===== config.mk =====
export PLATFORM = ihp-sg13g2
export DESIGN_NAME = mem_arbiter_flat
export DESIGN_NICKNAME = d
export VERILOG_FILES = /design/src/rtl/mem_arbiter_if.sv /design/src/rtl/mem_arbiter.sv /design/src/flat_wrapper.sv
export SDC_FILE = /design/constraint.sdc
export NUM_CORES = 1
export LEC_CHECK = 0
export ABC_AREA = 0
export BUFFER_PORTS_ARGS = -buffer_cell sg13g2_buf_2
export CAP_MARGIN = 20
export CORE_MARGIN = 25
export CORE_UTILIZATION = 57
export CTS_CLUSTER_DIAMETER = 30
export DETAILED_ROUTE_END_ITERATION = 8
export PLACE_DENSITY = 0.95
export SLEW_MARGIN = 20
export SYNTH_ARGS = -nofsm -noshare
export SYNTH_HDL_FRONTEND = slang
export SYNTH_SLANG_ARGS = --single-unit

===== constraint.sdc =====
create_clock -name clock -period 1.6 [get_ports clock]
set_input_delay 0.16 -clock clock [delete_from_list [all_inputs] [get_ports clock]]
set_output_delay 0.16 -clock clock [all_outputs]
set_load 0.02 [all_outputs]

===== src/rtl/mem_arbiter_if.sv =====
// Bus bundle between the memory arbiter, its two requesters
// (instruction fetch and data) and the downstream memory controller.
// The master view belongs to the arbiter; the slave view belongs to the
// environment, i.e. the requesters and the memory controller together.
interface mem_arbiter_if #(
  parameter int ADDR_W = 32,
  parameter int DATA_W = 32
);
  // Instruction-fetch requester
  logic              i_req;
  logic [ADDR_W-1:0] i_addr;
  logic [DATA_W-1:0] i_rdata;
  logic              i_ack;

  // Data requester
  logic              d_req;
  logic              d_we;
  logic [ADDR_W-1:0] d_addr;
  logic [DATA_W-1:0] d_wdata;
  logic [DATA_W-1:0] d_rdata;
  logic              d_ack;

  // Memory controller
  logic              m_req;
  logic              m_we;
  logic [ADDR_W-1:0] m_addr;
  logic [DATA_W-1:0] m_wdata;
  logic [DATA_W-1:0] m_rdata;
  logic              m_ack;

  modport master (
    input  i_req, i_addr,
    output i_rdata, i_ack,
    input  d_req, d_we, d_addr, d_wdata,
    output d_rdata, d_ack,
    output m_req, m_we, m_addr, m_wdata,
    input  m_rdata, m_ack
  );

  modport slave (
    output i_req, i_addr,
    input  i_rdata, i_ack,
    output d_req, d_we, d_addr, d_wdata,
    input  d_rdata, d_ack,
    input  m_req, m_we, m_addr, m_wdata,
    output m_rdata, m_ack
  );
endinterface


===== src/rtl/mem_arbiter.sv =====
// Two-port memory arbiter: shares one memory controller between an
// instruction-fetch port and a data port. One operation is in flight at a
// time (IDLE -> ISSUE -> DONE). Ties are broken round-robin, a bounded wait
// counter guards against a controller that never acknowledges, and a sticky
// flag records any such timeout until the next reset.
module mem_arbiter #(
  parameter int ADDR_W   = 32,
  parameter int DATA_W   = 32,
  parameter int MAX_WAIT = 255
) (
  input  logic          clock,
  input  logic          reset_n,
  mem_arbiter_if.master bus,
  output logic          busy,
  output logic          timeout_err
);

  typedef enum logic [1:0] {
    IDLE  = 2'd0,
    ISSUE = 2'd1,
    DONE  = 2'd2
  } state_t;

  localparam logic GRANT_I = 1'b0;
  localparam logic GRANT_D = 1'b1;

  // Last ISSUE cycle in which an ack is still accepted; with MAX_WAIT = N the
  // request is presented to the controller for exactly N cycles.
  localparam logic [15:0] WAIT_LAST = 16'(MAX_WAIT - 1);

  state_t            state_reg,      state_next;
  logic              grant_reg,      grant_next;
  logic              last_grant_reg, last_grant_next;
  logic [15:0]       wait_cnt_reg,   wait_cnt_next;
  logic              m_we_reg,       m_we_next;
  logic [ADDR_W-1:0] m_addr_reg,     m_addr_next;
  logic [DATA_W-1:0] m_wdata_reg,    m_wdata_next;
  logic [DATA_W-1:0] i_rdata_reg,    i_rdata_next;
  logic [DATA_W-1:0] d_rdata_reg,    d_rdata_next;
  logic              i_ack_reg,      i_ack_next;
  logic              d_ack_reg,      d_ack_next;
  logic              timeout_reg,    timeout_next;

  // State and datapath registers; reset aborts any operation silently.
  always_ff @(posedge clock) begin
    if (!reset_n) begin
      state_reg      <= IDLE;
      grant_reg      <= GRANT_I;
      last_grant_reg <= GRANT_D;   // instruction side wins the first tie
      wait_cnt_reg   <= '0;
      m_we_reg       <= 1'b0;
      m_addr_reg     <= '0;
      m_wdata_reg    <= '0;
      i_rdata_reg    <= '0;
      d_rdata_reg    <= '0;
      i_ack_reg      <= 1'b0;
      d_ack_reg      <= 1'b0;
      timeout_reg    <= 1'b0;
    end else begin
      state_reg      <= state_next;
      grant_reg      <= grant_next;
      last_grant_reg <= last_grant_next;
      wait_cnt_reg   <= wait_cnt_next;
      m_we_reg       <= m_we_next;
      m_addr_reg     <= m_addr_next;
      m_wdata_reg    <= m_wdata_next;
      i_rdata_reg    <= i_rdata_next;
      d_rdata_reg    <= d_rdata_next;
      i_ack_reg      <= i_ack_next;
      d_ack_reg      <= d_ack_next;
      timeout_reg    <= timeout_next;
    end
  end

  // Next-state logic: arbitration in IDLE, wait/timeout in ISSUE, ack in DONE.
  always_comb begin
    state_next      = state_reg;
    grant_next      = grant_reg;
    last_grant_next = last_grant_reg;
    wait_cnt_next   = wait_cnt_reg;
    m_we_next       = m_we_reg;
    m_addr_next     = m_addr_reg;
    m_wdata_next    = m_wdata_reg;
    i_rdata_next    = i_rdata_reg;
    d_rdata_next    = d_rdata_reg;
    i_ack_next      = 1'b0;
    d_ack_next      = 1'b0;
    timeout_next    = timeout_reg;

    case (state_reg)
      IDLE: begin
        if (bus.i_req || bus.d_req) begin
          // Instruction wins when alone or when data was served last.
          if (bus.i_req && (!bus.d_req || (last_grant_reg == GRANT_D))) begin
            grant_next      = GRANT_I;
            last_grant_next = GRANT_I;
            m_we_next       = 1'b0;
            m_addr_next     = bus.i_addr;
            m_wdata_next    = '0;
          end else begin
            grant_next      = GRANT_D;
            last_grant_next = GRANT_D;
            m_we_next       = bus.d_we;
            m_addr_next     = bus.d_addr;
            m_wdata_next    = bus.d_wdata;
          end
          wait_cnt_next = '0;
          state_next    = ISSUE;
        end
      end

      ISSUE: begin
        wait_cnt_next = wait_cnt_reg + 16'd1;
        if (bus.m_ack) begin
          state_next = DONE;
          if (grant_reg == GRANT_I) begin
            i_rdata_next = bus.m_rdata;
            i_ack_next   = 1'b1;
          end else begin
            // A write leaves the data port's read value untouched.
            if (!m_we_reg) begin
              d_rdata_next = bus.m_rdata;
            end
            d_ack_next = 1'b1;
          end
        end else if (wait_cnt_reg == WAIT_LAST) begin
          // Controller never answered: complete with zero data and flag it.
          state_next   = DONE;
          timeout_next = 1'b1;
          if (grant_reg == GRANT_I) begin
            i_rdata_next = '0;
            i_ack_next   = 1'b1;
          end else begin
            if (!m_we_reg) begin
              d_rdata_next = '0;
            end
            d_ack_next = 1'b1;
          end
        end
      end

      DONE: begin
        state_next = IDLE;
      end

      default: begin
        state_next = IDLE;
      end
    endcase
  end

  assign bus.m_req   = (state_reg == ISSUE);
  assign bus.m_we    = m_we_reg;
  assign bus.m_addr  = m_addr_reg;
  assign bus.m_wdata = m_wdata_reg;
  assign bus.i_rdata = i_rdata_reg;
  assign bus.i_ack   = i_ack_reg;
  assign bus.d_rdata = d_rdata_reg;
  assign bus.d_ack   = d_ack_reg;
  assign busy        = (state_reg != IDLE);
  assign timeout_err = timeout_reg;

endmodule


===== src/flat_wrapper.sv =====
// flat-port wrapper written by rule: the top's interface ports become plain ports
module mem_arbiter_flat 
#(
  parameter int ADDR_W   = 32,
  parameter int DATA_W   = 32,
  parameter int MAX_WAIT = 255
)
  (clock, reset_n, busy, timeout_err, bus_i_req, bus_i_addr, bus_i_rdata, bus_i_ack, bus_d_req, bus_d_we, bus_d_addr, bus_d_wdata, bus_d_rdata, bus_d_ack, bus_m_req, bus_m_we, bus_m_addr, bus_m_wdata, bus_m_rdata, bus_m_ack);
  mem_arbiter_if #(.ADDR_W(ADDR_W), .DATA_W(DATA_W)) bus_i ();
  input  logic clock;
  input  logic reset_n;
  output logic busy;
  output logic timeout_err;
  input wire logic [$bits(bus_i.i_req)-1:0] bus_i_req;
  input wire logic [$bits(bus_i.i_addr)-1:0] bus_i_addr;
  output wire logic [$bits(bus_i.i_rdata)-1:0] bus_i_rdata;
  output wire logic [$bits(bus_i.i_ack)-1:0] bus_i_ack;
  input wire logic [$bits(bus_i.d_req)-1:0] bus_d_req;
  input wire logic [$bits(bus_i.d_we)-1:0] bus_d_we;
  input wire logic [$bits(bus_i.d_addr)-1:0] bus_d_addr;
  input wire logic [$bits(bus_i.d_wdata)-1:0] bus_d_wdata;
  output wire logic [$bits(bus_i.d_rdata)-1:0] bus_d_rdata;
  output wire logic [$bits(bus_i.d_ack)-1:0] bus_d_ack;
  output wire logic [$bits(bus_i.m_req)-1:0] bus_m_req;
  output wire logic [$bits(bus_i.m_we)-1:0] bus_m_we;
  output wire logic [$bits(bus_i.m_addr)-1:0] bus_m_addr;
  output wire logic [$bits(bus_i.m_wdata)-1:0] bus_m_wdata;
  input wire logic [$bits(bus_i.m_rdata)-1:0] bus_m_rdata;
  input wire logic [$bits(bus_i.m_ack)-1:0] bus_m_ack;
  assign bus_i.i_req = bus_i_req;
  assign bus_i.i_addr = bus_i_addr;
  assign bus_i_rdata = bus_i.i_rdata;
  assign bus_i_ack = bus_i.i_ack;
  assign bus_i.d_req = bus_d_req;
  assign bus_i.d_we = bus_d_we;
  assign bus_i.d_addr = bus_d_addr;
  assign bus_i.d_wdata = bus_d_wdata;
  assign bus_d_rdata = bus_i.d_rdata;
  assign bus_d_ack = bus_i.d_ack;
  assign bus_m_req = bus_i.m_req;
  assign bus_m_we = bus_i.m_we;
  assign bus_m_addr = bus_i.m_addr;
  assign bus_m_wdata = bus_i.m_wdata;
  assign bus_i.m_rdata = bus_m_rdata;
  assign bus_i.m_ack = bus_m_ack;
  mem_arbiter #(.ADDR_W(ADDR_W), .DATA_W(DATA_W), .MAX_WAIT(MAX_WAIT)) u_core (.clock(clock), .reset_n(reset_n), .bus(bus_i), .busy(busy), .timeout_err(timeout_err));
endmodule

==> qor.yml, run 1 <==
status: "finished with violations"
violations: "max-fanout violations"
post-route-drc-count: 0
critPathSlowestCell: "and4_1"
fmax_mhz: 660
power_w: 0.0112
cp_common_cell: "and4_1"
fin_cells: 1480
wire_per_inst_um: 29.3
synth_area_leader_cell: "dfrbpq_1"
htree_levels: 5
path_cells: "nor4_1 -> and4_1 -> and4_1 -> buf_2 -> buf_1 -> o21ai_1"
crit_arrival_ns: 1.75
utilization: 0.823
slew_viol_final: 0
yosys.area.top_type_share: 0.512
synth_most_common_cell: "dfrbpq_1"
cts_root_buffer: "buf_8"
cpPeakStageDelay_ns: 0.29
worstHoldStart: "reset_n"
via_per_inst: 6.09
worstMarginPinSlew_ns: 0.438
relSlewSlack: 0.825
gr-total-overflow: 0
maxCapViolations: 0
rows: 41
finalHoldViolations: 0
fin_area_sq_um: 20300
drt_wl_total_mm: 43.3
place_area_sq_um: 18200
antenna_found_initial: 0
syn_area_sq_um: 14600
rrSetupSlack_ns: 0.08
wl_metal2_mm: 22.1
ys_ff_latch: 152
synthFlopType: "dfrbpq_1"
synthCells: 936
dieWidth_um: 210
antennaDiodeCount: 0
crit_path_end_kind: "flop"
drive_gt1_frac: 0.224
syn_avg_cell_area_sq_um: 15.6
die_area_sq_um: 44000
synth_warnings: 1
path_max_fanout: 8
fillers: 862
synth.distinct_cells: 31
ant_nets: 0
wl_metal3_mm: 17.0
reg2reg_to: "u_core.bus.i_rdata[14]"
placedCellCount: 1390
min_period_ns: 1.52
finalSetupTns_ns: 0
clk_pin_slew_worst_paths_ns: 0.02
rr_worst_depth: 6
critical_path_buf_inv_count: 2
ys_seq_area_frac: 0.512
path_class: "flop to flop"
min_period_over_period: 0.947
core_area_sq_um: 24700
worstPathRequired_ns: 1.83
hold_depth: 3
clk_latency_ns: 0.37
cts_tree: "done"
cellLeakagePower_nw: 453
portBuffers: 267
min_to: "u_core.wait_cnt_reg[0]"
areaGrowthSynthToFinish_pct: 39.6
grt_pass1_wl_mm: 64.3
final_nets: 1608
grt_pass1_vias: 8649
setup_violations: 0
gp_congestion: 0.588
clock_path_buffers: 3
drv_fanout: 1
clock_sinks: 152
drt-initial-drc-count: 1135
die_y_um: 210
taps: 0
power_density_nw_per_um2: 552
vdd.ir_drop.worst_mv: 14.7
start_util: 0.589
grt_setup_unrepaired: "false"
r2r_start: "u_core.wait_cnt_reg[10]"
drtPass1Iterations: 6
crit_family: "simple AND/OR/NAND/NOR gates"
grt_usage: 0.127
synthTopCellsByCount: "dfrbpq_1 (152), o21ai_1 (102), and2_1 (84)"
min_path_type: "input port to flop"
num_vias: 9009
dp.final_hpwl_mm: 30.9
dr_wl_metal4_mm: 4.18
finalClockSkew_ns: 0.0130
grt_max_degree: 17
netlist_top_cells_area: "dfrbpq_1 (51%), o21ai_1 (6.4%), and2_1 (5.2%)"
cts_buffers: 49
io_pins: 268
worstSetupStartpointType: "flop"
## worst max path at each step
stage	from	end	slack (ns)	cells after the start
floorplan	u_core.wait_cnt_reg[10]	u_core.bus.i_rdata[0]	0.48	7
global placement	u_core.wait_cnt_reg[10]	u_core.bus.i_rdata[11]	0.21	6
finish	u_core.wait_cnt_reg[10]	u_core.bus.i_rdata[14]	0.08	6
global route	u_core.wait_cnt_reg[10]	u_core.bus.i_rdata[14]	0.01	6
detailed placement	u_core.wait_cnt_reg[10]	u_core.bus.d_rdata[11]	0.18	6
CTS	u_core.wait_cnt_reg[10]	u_core.bus.i_rdata[14]	0.15	6
## per-layer routing
layer,GRT usage,vias up,part of all wire
Metal5,0,-,0.00078
Metal4,0.0139,10,0.097
Metal3,0.173,641,0.39
Metal2,0.339,4101,0.51
Metal1,-,4257,-
## repair_timing
action	in CTS	in global routing
setup buffers	0	0
resized for setup	0	0
hold buffers	33	0
hold endpoints to repair	33	0
## cell families (layout without fill, tap and decap cells)
kind of cell    count (synthesis)  in the layout  share of synthesized area
compound gates                199            199                      0.131
xor+xnor                        7              7                    0.00698
buf+inv                       163            556                     0.0825
flops                         152            152                      0.512
mux                            14             14                     0.0175
other cells                     1            152                   0.000499
simple gates                  400            400                      0.250
## worst min-delay path, cell delays in order
cell	delay, ns
buf_2	0.10
o21ai_1	0.06
nor2_1	0.04
## final cells by class
| cell class | instances | area [sq um] | area share |
|---|---|---|---|
| Tie cell | 152 | 1100 | 0.0543 |
| Inverter | 76 | 415 | 0.0204 |
| Sequential cell | 152 | 7450 | 0.366 |
| Timing Repair Buffer | 423 | 3900 | 0.192 |
| Multi-Input combinational cell | 620 | 5900 | 0.291 |
| Clock inverter | 8 | 43.5 | 0.00214 |
| Clock buffer | 49 | 1500 | 0.0740 |
## metrics by stage
stage | hold WS [ns] | setup WS (ns)
6_report | 0.0348 | 0.0845
5_1_grt | 0.0120 | 0.00960
4_1_cts | 0.0175 | 0.153
3_5_place_dp | 0.275 | 0.177
3_3_place_gp | 0.271 | 0.208
2_1_floorplan | 0.271 | 0.482
## placed cells by master, fill, tap and decap left out, types with 35 or more instances in the layout
cell      synthesis  final
buf_2            14    276
nand2_1          55     55
and2_1           84     84
nand3_1          75     75
o21ai_1         102    102
a21oi_1          42     42
a22oi_1          55     55
buf_1            64    112
buf_8             7     35
tiehi             1    152
nor2_1           49     49
inv_1            75     83
dfrbpq_1        152    152
nor3_1           71     71
## report_power, final
| part | switching (W) | internal [W] |
|---|---|---|
| clock network | 0.00134 | 0.00298 |
| registers | 0.000122 | 0.00550 |
| logic | 0.000779 | 0.000502 |
| total | 0.00224 | 0.00898 |
(Power assumes the default switching activity.)
==> run 2, diff against run 1 <==
CORE_UTILIZATION = 50   (was 57)
CTS_BUF_LIST = sg13g2_buf_2 sg13g2_buf_4 sg13g2_buf_8   (was not set)
PLACE_DENSITY = 0.85   (was 0.95)
==> run 2 against run 1 <==
  * The run still ends with max-fanout violations unresolved
  * First-iteration DRC count fell by 58%
  * Power fell by 8.8%
  * Hold slack got worse by 0.0068 ns
  * Core utilization fell by 13 points
  * Global-route usage fell by 2.8 points
==> qor.yml, run 2 (synthesis gave the netlist of run 1 again) <==
slew_viol_final: 0
crit_path_end_kind: "flop"
die_area_sq_um: 48700
layout_common_cells: "buf_2 (276), dfrbpq_1 (152), tiehi (152), buf_1 (113), o21ai_1 (102)"
grt_pass1_vias: 7878
setup_violations: 0
finalClockSkew_ns: 0.00595
finalHoldViolations: 0
cts_resized: 0
grt_usage: 0.0990
holdWs_ns: 0.0281
holdBufCountCts: 0
gp_congestion: 0.587
grt_pass1_wl_mm: 55.3
cellLeakagePower_nw: 671
fmax_mhz: 707
worstPathRequired_ns: 1.78
dr_wl_metal4_mm: 1.57
io_pins: 268
finalSetupTns_ns: 0
drive_gt1_frac: 0.229
cts_buffers: 49
clock_path_buffers: 3
wl_metal2_mm: 19.7
maxCapViolations: 0
portBuffers: 267
num_vias: 8023
ant_nets: 0
start_util: 0.515
dp.final_hpwl_mm: 30.4
cts_tree: "done"
drt_wl_total_mm: 37.0
cts_root_buffer: "buf_8"
grt-busiest-layer: "Metal2"
clk_pin_slew_worst_paths_ns: 0.03
rows: 44
taps: 0
post-route-drc-count: 0
gr-total-overflow: 0
grtUsagemetal4: 0.00300
clock_sinks: 152
use_metal2: 0.258
worstMarginPinSlew_ns: 0.329
wl_metal3_mm: 15.7
cts_setup_buffers: 0
relSlewSlack: 0.869
wire_per_inst_um: 25.5
power_density_nw_per_um2: 526
vdd.ir_drop.worst_mv: 12.5
fin_area_sq_um: 19500
dieWidth_um: 221
path_class: "flop to flop"
clk_latency_ns: 0.30
status: "finished with violations"
layout.cells.most_common: "buf_2"
drtPass1Iterations: 5
die_y_um: 221
antenna_found_initial: 0
drv_fanout: 1
htree_levels: 5
grt_setup_unrepaired: "false"
antennaDiodeCount: 0
min_period_over_period: 0.884
grt_max_degree: 17
place_area_sq_um: 18200
core_area_sq_um: 28300
worstSetupStartpointType: "flop"
via_per_inst: 5.54
violations: "max-fanout violations"
min_period_ns: 1.41
areaGrowthSynthToFinish_pct: 33.6
gr-usage-metal3: 0.147
path_max_fanout: 8
crit_arrival_ns: 1.59
drt-initial-drc-count: 473
final_nets: 1577
min_path_type: "input port to flop"
run 2: changes by cell type in the layout (fill, tap and decap cells not counted):
cell           change
dlygate4sd3_1     -32
buf_16            -16
buf_8             +16
buf_1              +1
run 2: layout make-up:
type                    instances  area (sq um)
fillers                      1391          8810
flip-flops and latches        152          7450
multi-input cells             620          5900
repair buffers                392          3390
clock buffers                  49          1160
tie cells                     152          1100
inverters                      76           415
clock inverters                 8          43.5
run 2: stage by stage:
step | setup WS [ns] | power (W) | utilization | std cells
after floorplan | 0.482 | 0.00629 | - | 1087
after global placement | 0.247 | 0.00680 | 0.645 | 1391
after detailed placement | 0.211 | 0.00683 | 0.645 | 1391
after CTS | 0.202 | 0.0103 | 0.688 | 1448
after global routing | 0.0476 | 0.0106 | 0.688 | 1449
final | 0.186 | 0.0102 | 0.688 | 1449
run 2: final timing paths:
check                                        startpoint                     end  slack [ns]  cells after the start
worst max-delay path            u_core.wait_cnt_reg[10]  u_core.bus.i_rdata[23]        0.19                      6
worst min-delay path                    bus_d_wdata[22]  u_core.bus.m_wdata[22]        0.03                      3
worst max register to register  u_core.wait_cnt_reg[10]  u_core.bus.i_rdata[23]        0.19                      6
worst min register to register   u_core.bus.m_wdata[19]  u_core.bus.m_wdata[19]        0.28                      2
run 2: power breakdown:
group	internal [W]	switching (W)
Combinational	0.000459	0.000725
Sequential	0.00550	0.000114
Clock	0.00225	0.00118
Total	0.00821	0.00202
run 2: routing by layer:
| metal | vias to the layer above | part of all wire |
|---|---|---|
| Metal3 | 258 | 0.43 |
| Metal4 | 0 | 0.042 |
| Metal1 | 4188 | - |
| Metal5 | - | 0 |
| Metal2 | 3577 | 0.53 |
run 2: worst max-delay path, stage by stage (launching register included):
cell      delay, ns
dfrbpq_1       0.21
nor4_1         0.17
and4_1         0.21
and4_1         0.25
buf_2          0.15
buf_1          0.19
o21ai_1        0.10
==> run 3, diff against run 2 <==
CORE_UTILIZATION = 58   (was 50)
PLACE_DENSITY = 0.95   (was 0.85)
==> run 3 against run 2 <==
  * Hold slack improved by 0.0032 ns
  * Largest power group unchanged
  * Clock skew increased by 0.0026 ns
  * Setup slack got worse by 0.044 ns
  * The run still ends with max-fanout violations unresolved
==> qor.yml, run 3 (synthesis gave the netlist of run 1 again) <==
worstPathRequired_ns: 1.77
pre_cts_ws_ns: 0.204
drt_wl_total_mm: 39.2
cp_common_cell: "and4_1"
finalHoldViolations: 0
rrSetupSlack_ns: 0.14
start_util: 0.595
antenna_found_initial: 0
clock_sinks: 152
finalClockSkew_ns: 0.00854
cts_tree: "done"
layout.cells.most_common: "buf_2"
crit_start: "u_core.wait_cnt_reg[10]"
finalSetupTns_ns: 0
fillers: 969
final_nets: 1574
power_density_nw_per_um2: 528
drv_fanout: 1
core_area_sq_um: 24500
drt-initial-drc-count: 709
relSlewSlack: 0.856
worstSetupStartpointType: "flop"
path_cells: "nor4_1 -> and4_1 -> and4_1 -> buf_2 -> buf_1 -> o21ai_1"
drive_gt1_frac: 0.228
violations: "max-fanout violations"
grt_pass1_vias: 8194
crit_end: "u_core.bus.d_rdata[5]"
worstMarginPinSlew_ns: 0.361
vdd.ir_drop.worst_mv: 8.55
r2r_start: "u_core.wait_cnt_reg[10]"
min_period_ns: 1.46
finalWorstSetupSlack_ns: 0.142
cts_root_buffer: "buf_8"
num_vias: 8392
drtPass1Iterations: 5
critPathSlowestCell: "and4_1"
cpPeakStageDelay_ns: 0.24
areaGrowthSynthToFinish_pct: 33.3
cts_resized: 0
io_pins: 268
fmax_mhz: 686
die_y_um: 208
min_period_over_period: 0.911
gr-total-overflow: 0
taps: 0
htree_levels: 5
crit_arrival_ns: 1.63
path_class: "flop to flop"
antennaDiodeCount: 0
via_per_inst: 5.80
rr_worst_depth: 6
dieWidth_um: 208
clk_latency_ns: 0.31
rows: 41
status: "finished with violations"
grt_max_degree: 17
slew_viol_final: 0
dp.final_hpwl_mm: 31.1
holdBufCountCts: 0
crit_path_end_kind: "flop"
cellLeakagePower_nw: 459
ant_nets: 0
cts_buffers: 49
setup_violations: 0
clk_pin_slew_worst_paths_ns: 0.03
grt_setup_unrepaired: "false"
cts_setup_buffers: 0
gp_congestion: 0.603
clock_path_buffers: 3
reg2reg_to: "u_core.bus.d_rdata[5]"
portBuffers: 267
path_max_fanout: 8
die_area_sq_um: 43400
grt_usage: 0.117
wire_per_inst_um: 27.1
post-route-drc-count: 0
grt_pass1_wl_mm: 58.1
maxCapViolations: 0
layout_common_cells: "buf_2 (276), dfrbpq_1 (152), tiehi (152), buf_1 (112), o21ai_1 (102)"
min_path_type: "input port to flop"
-- run 3: changes by cell type in the layout (fill, tap and decap cells not counted) --
cell	change
buf_8	-2
buf_1	-1
-- run 3: cell type report --
class	count	area [sq um]	share of cell area
tie cells	152	1100	0.0569
flip-flops and latches	152	7450	0.384
inverters	76	415	0.0214
clock buffers	49	1160	0.0596
clock inverters	8	43.5	0.00224
repair buffers	389	3330	0.172
multi-input cells	620	5900	0.304
-- run 3: worst min path at each step --
| stage | from | to | slack [ns] | cells past startpoint |
|---|---|---|---|---|
| 2_1_floorplan | bus_d_wdata[22] | u_core.bus.m_wdata[22] | 0.27 | 2 |
| 3_3_place_gp | u_core.bus.m_wdata[23] | u_core.bus.m_wdata[23] | 0.27 | 2 |
| 3_5_place_dp | u_core.bus.m_wdata[8] | u_core.bus.m_wdata[8] | 0.28 | 2 |
| 4_1_cts | bus_d_wdata[19] | u_core.bus.m_wdata[19] | 0.01 | 3 |
| 5_1_grt | bus_d_wdata[18] | u_core.bus.m_wdata[18] | 0.002 | 3 |
| 6_report | bus_d_wdata[14] | u_core.bus.m_wdata[14] | 0.03 | 3 |
-- run 3: power by group --
| group | internal, W | total, W | switching, W |
|---|---|---|---|
| Combinational | 0.000452 | 0.00120 | 0.000745 |
| Sequential | 0.00550 | 0.00562 | 0.000118 |
| Clock | 0.00225 | 0.00344 | 0.00118 |
-- run 3: metal layers --
metal	up-vias	wire length, um	GRT usage
Metal5	-	70	0
Metal4	8	2330	0.00676
Metal3	396	16000	0.168
Metal2	3806	20800	0.311
Metal1	4182	-	-
-- run 3: stage by stage --
step           total power [W]  cells  hold slack (ns)  utilization  cell area [sq um]
2_1_floorplan          0.00629   1087            0.271            -              15700
3_3_place_gp           0.00678   1388            0.271        0.743              18200
3_5_place_dp           0.00683   1388            0.276        0.743              18200
4_1_cts                 0.0102   1445           0.0125        0.792              19400
5_1_grt                 0.0106   1446          0.00248        0.793              19400
6_report                0.0103   1446           0.0312        0.793              19400
-- run 3: worst max-delay path, delay by kind of cell, from the launching register on --
kind                   cells  cell delay, ns
AND/OR/NAND/NOR            3            0.65
buffers and inverters      2            0.35
flip-flops                 1            0.22
AO/OA/AOI/OAI              1            0.12
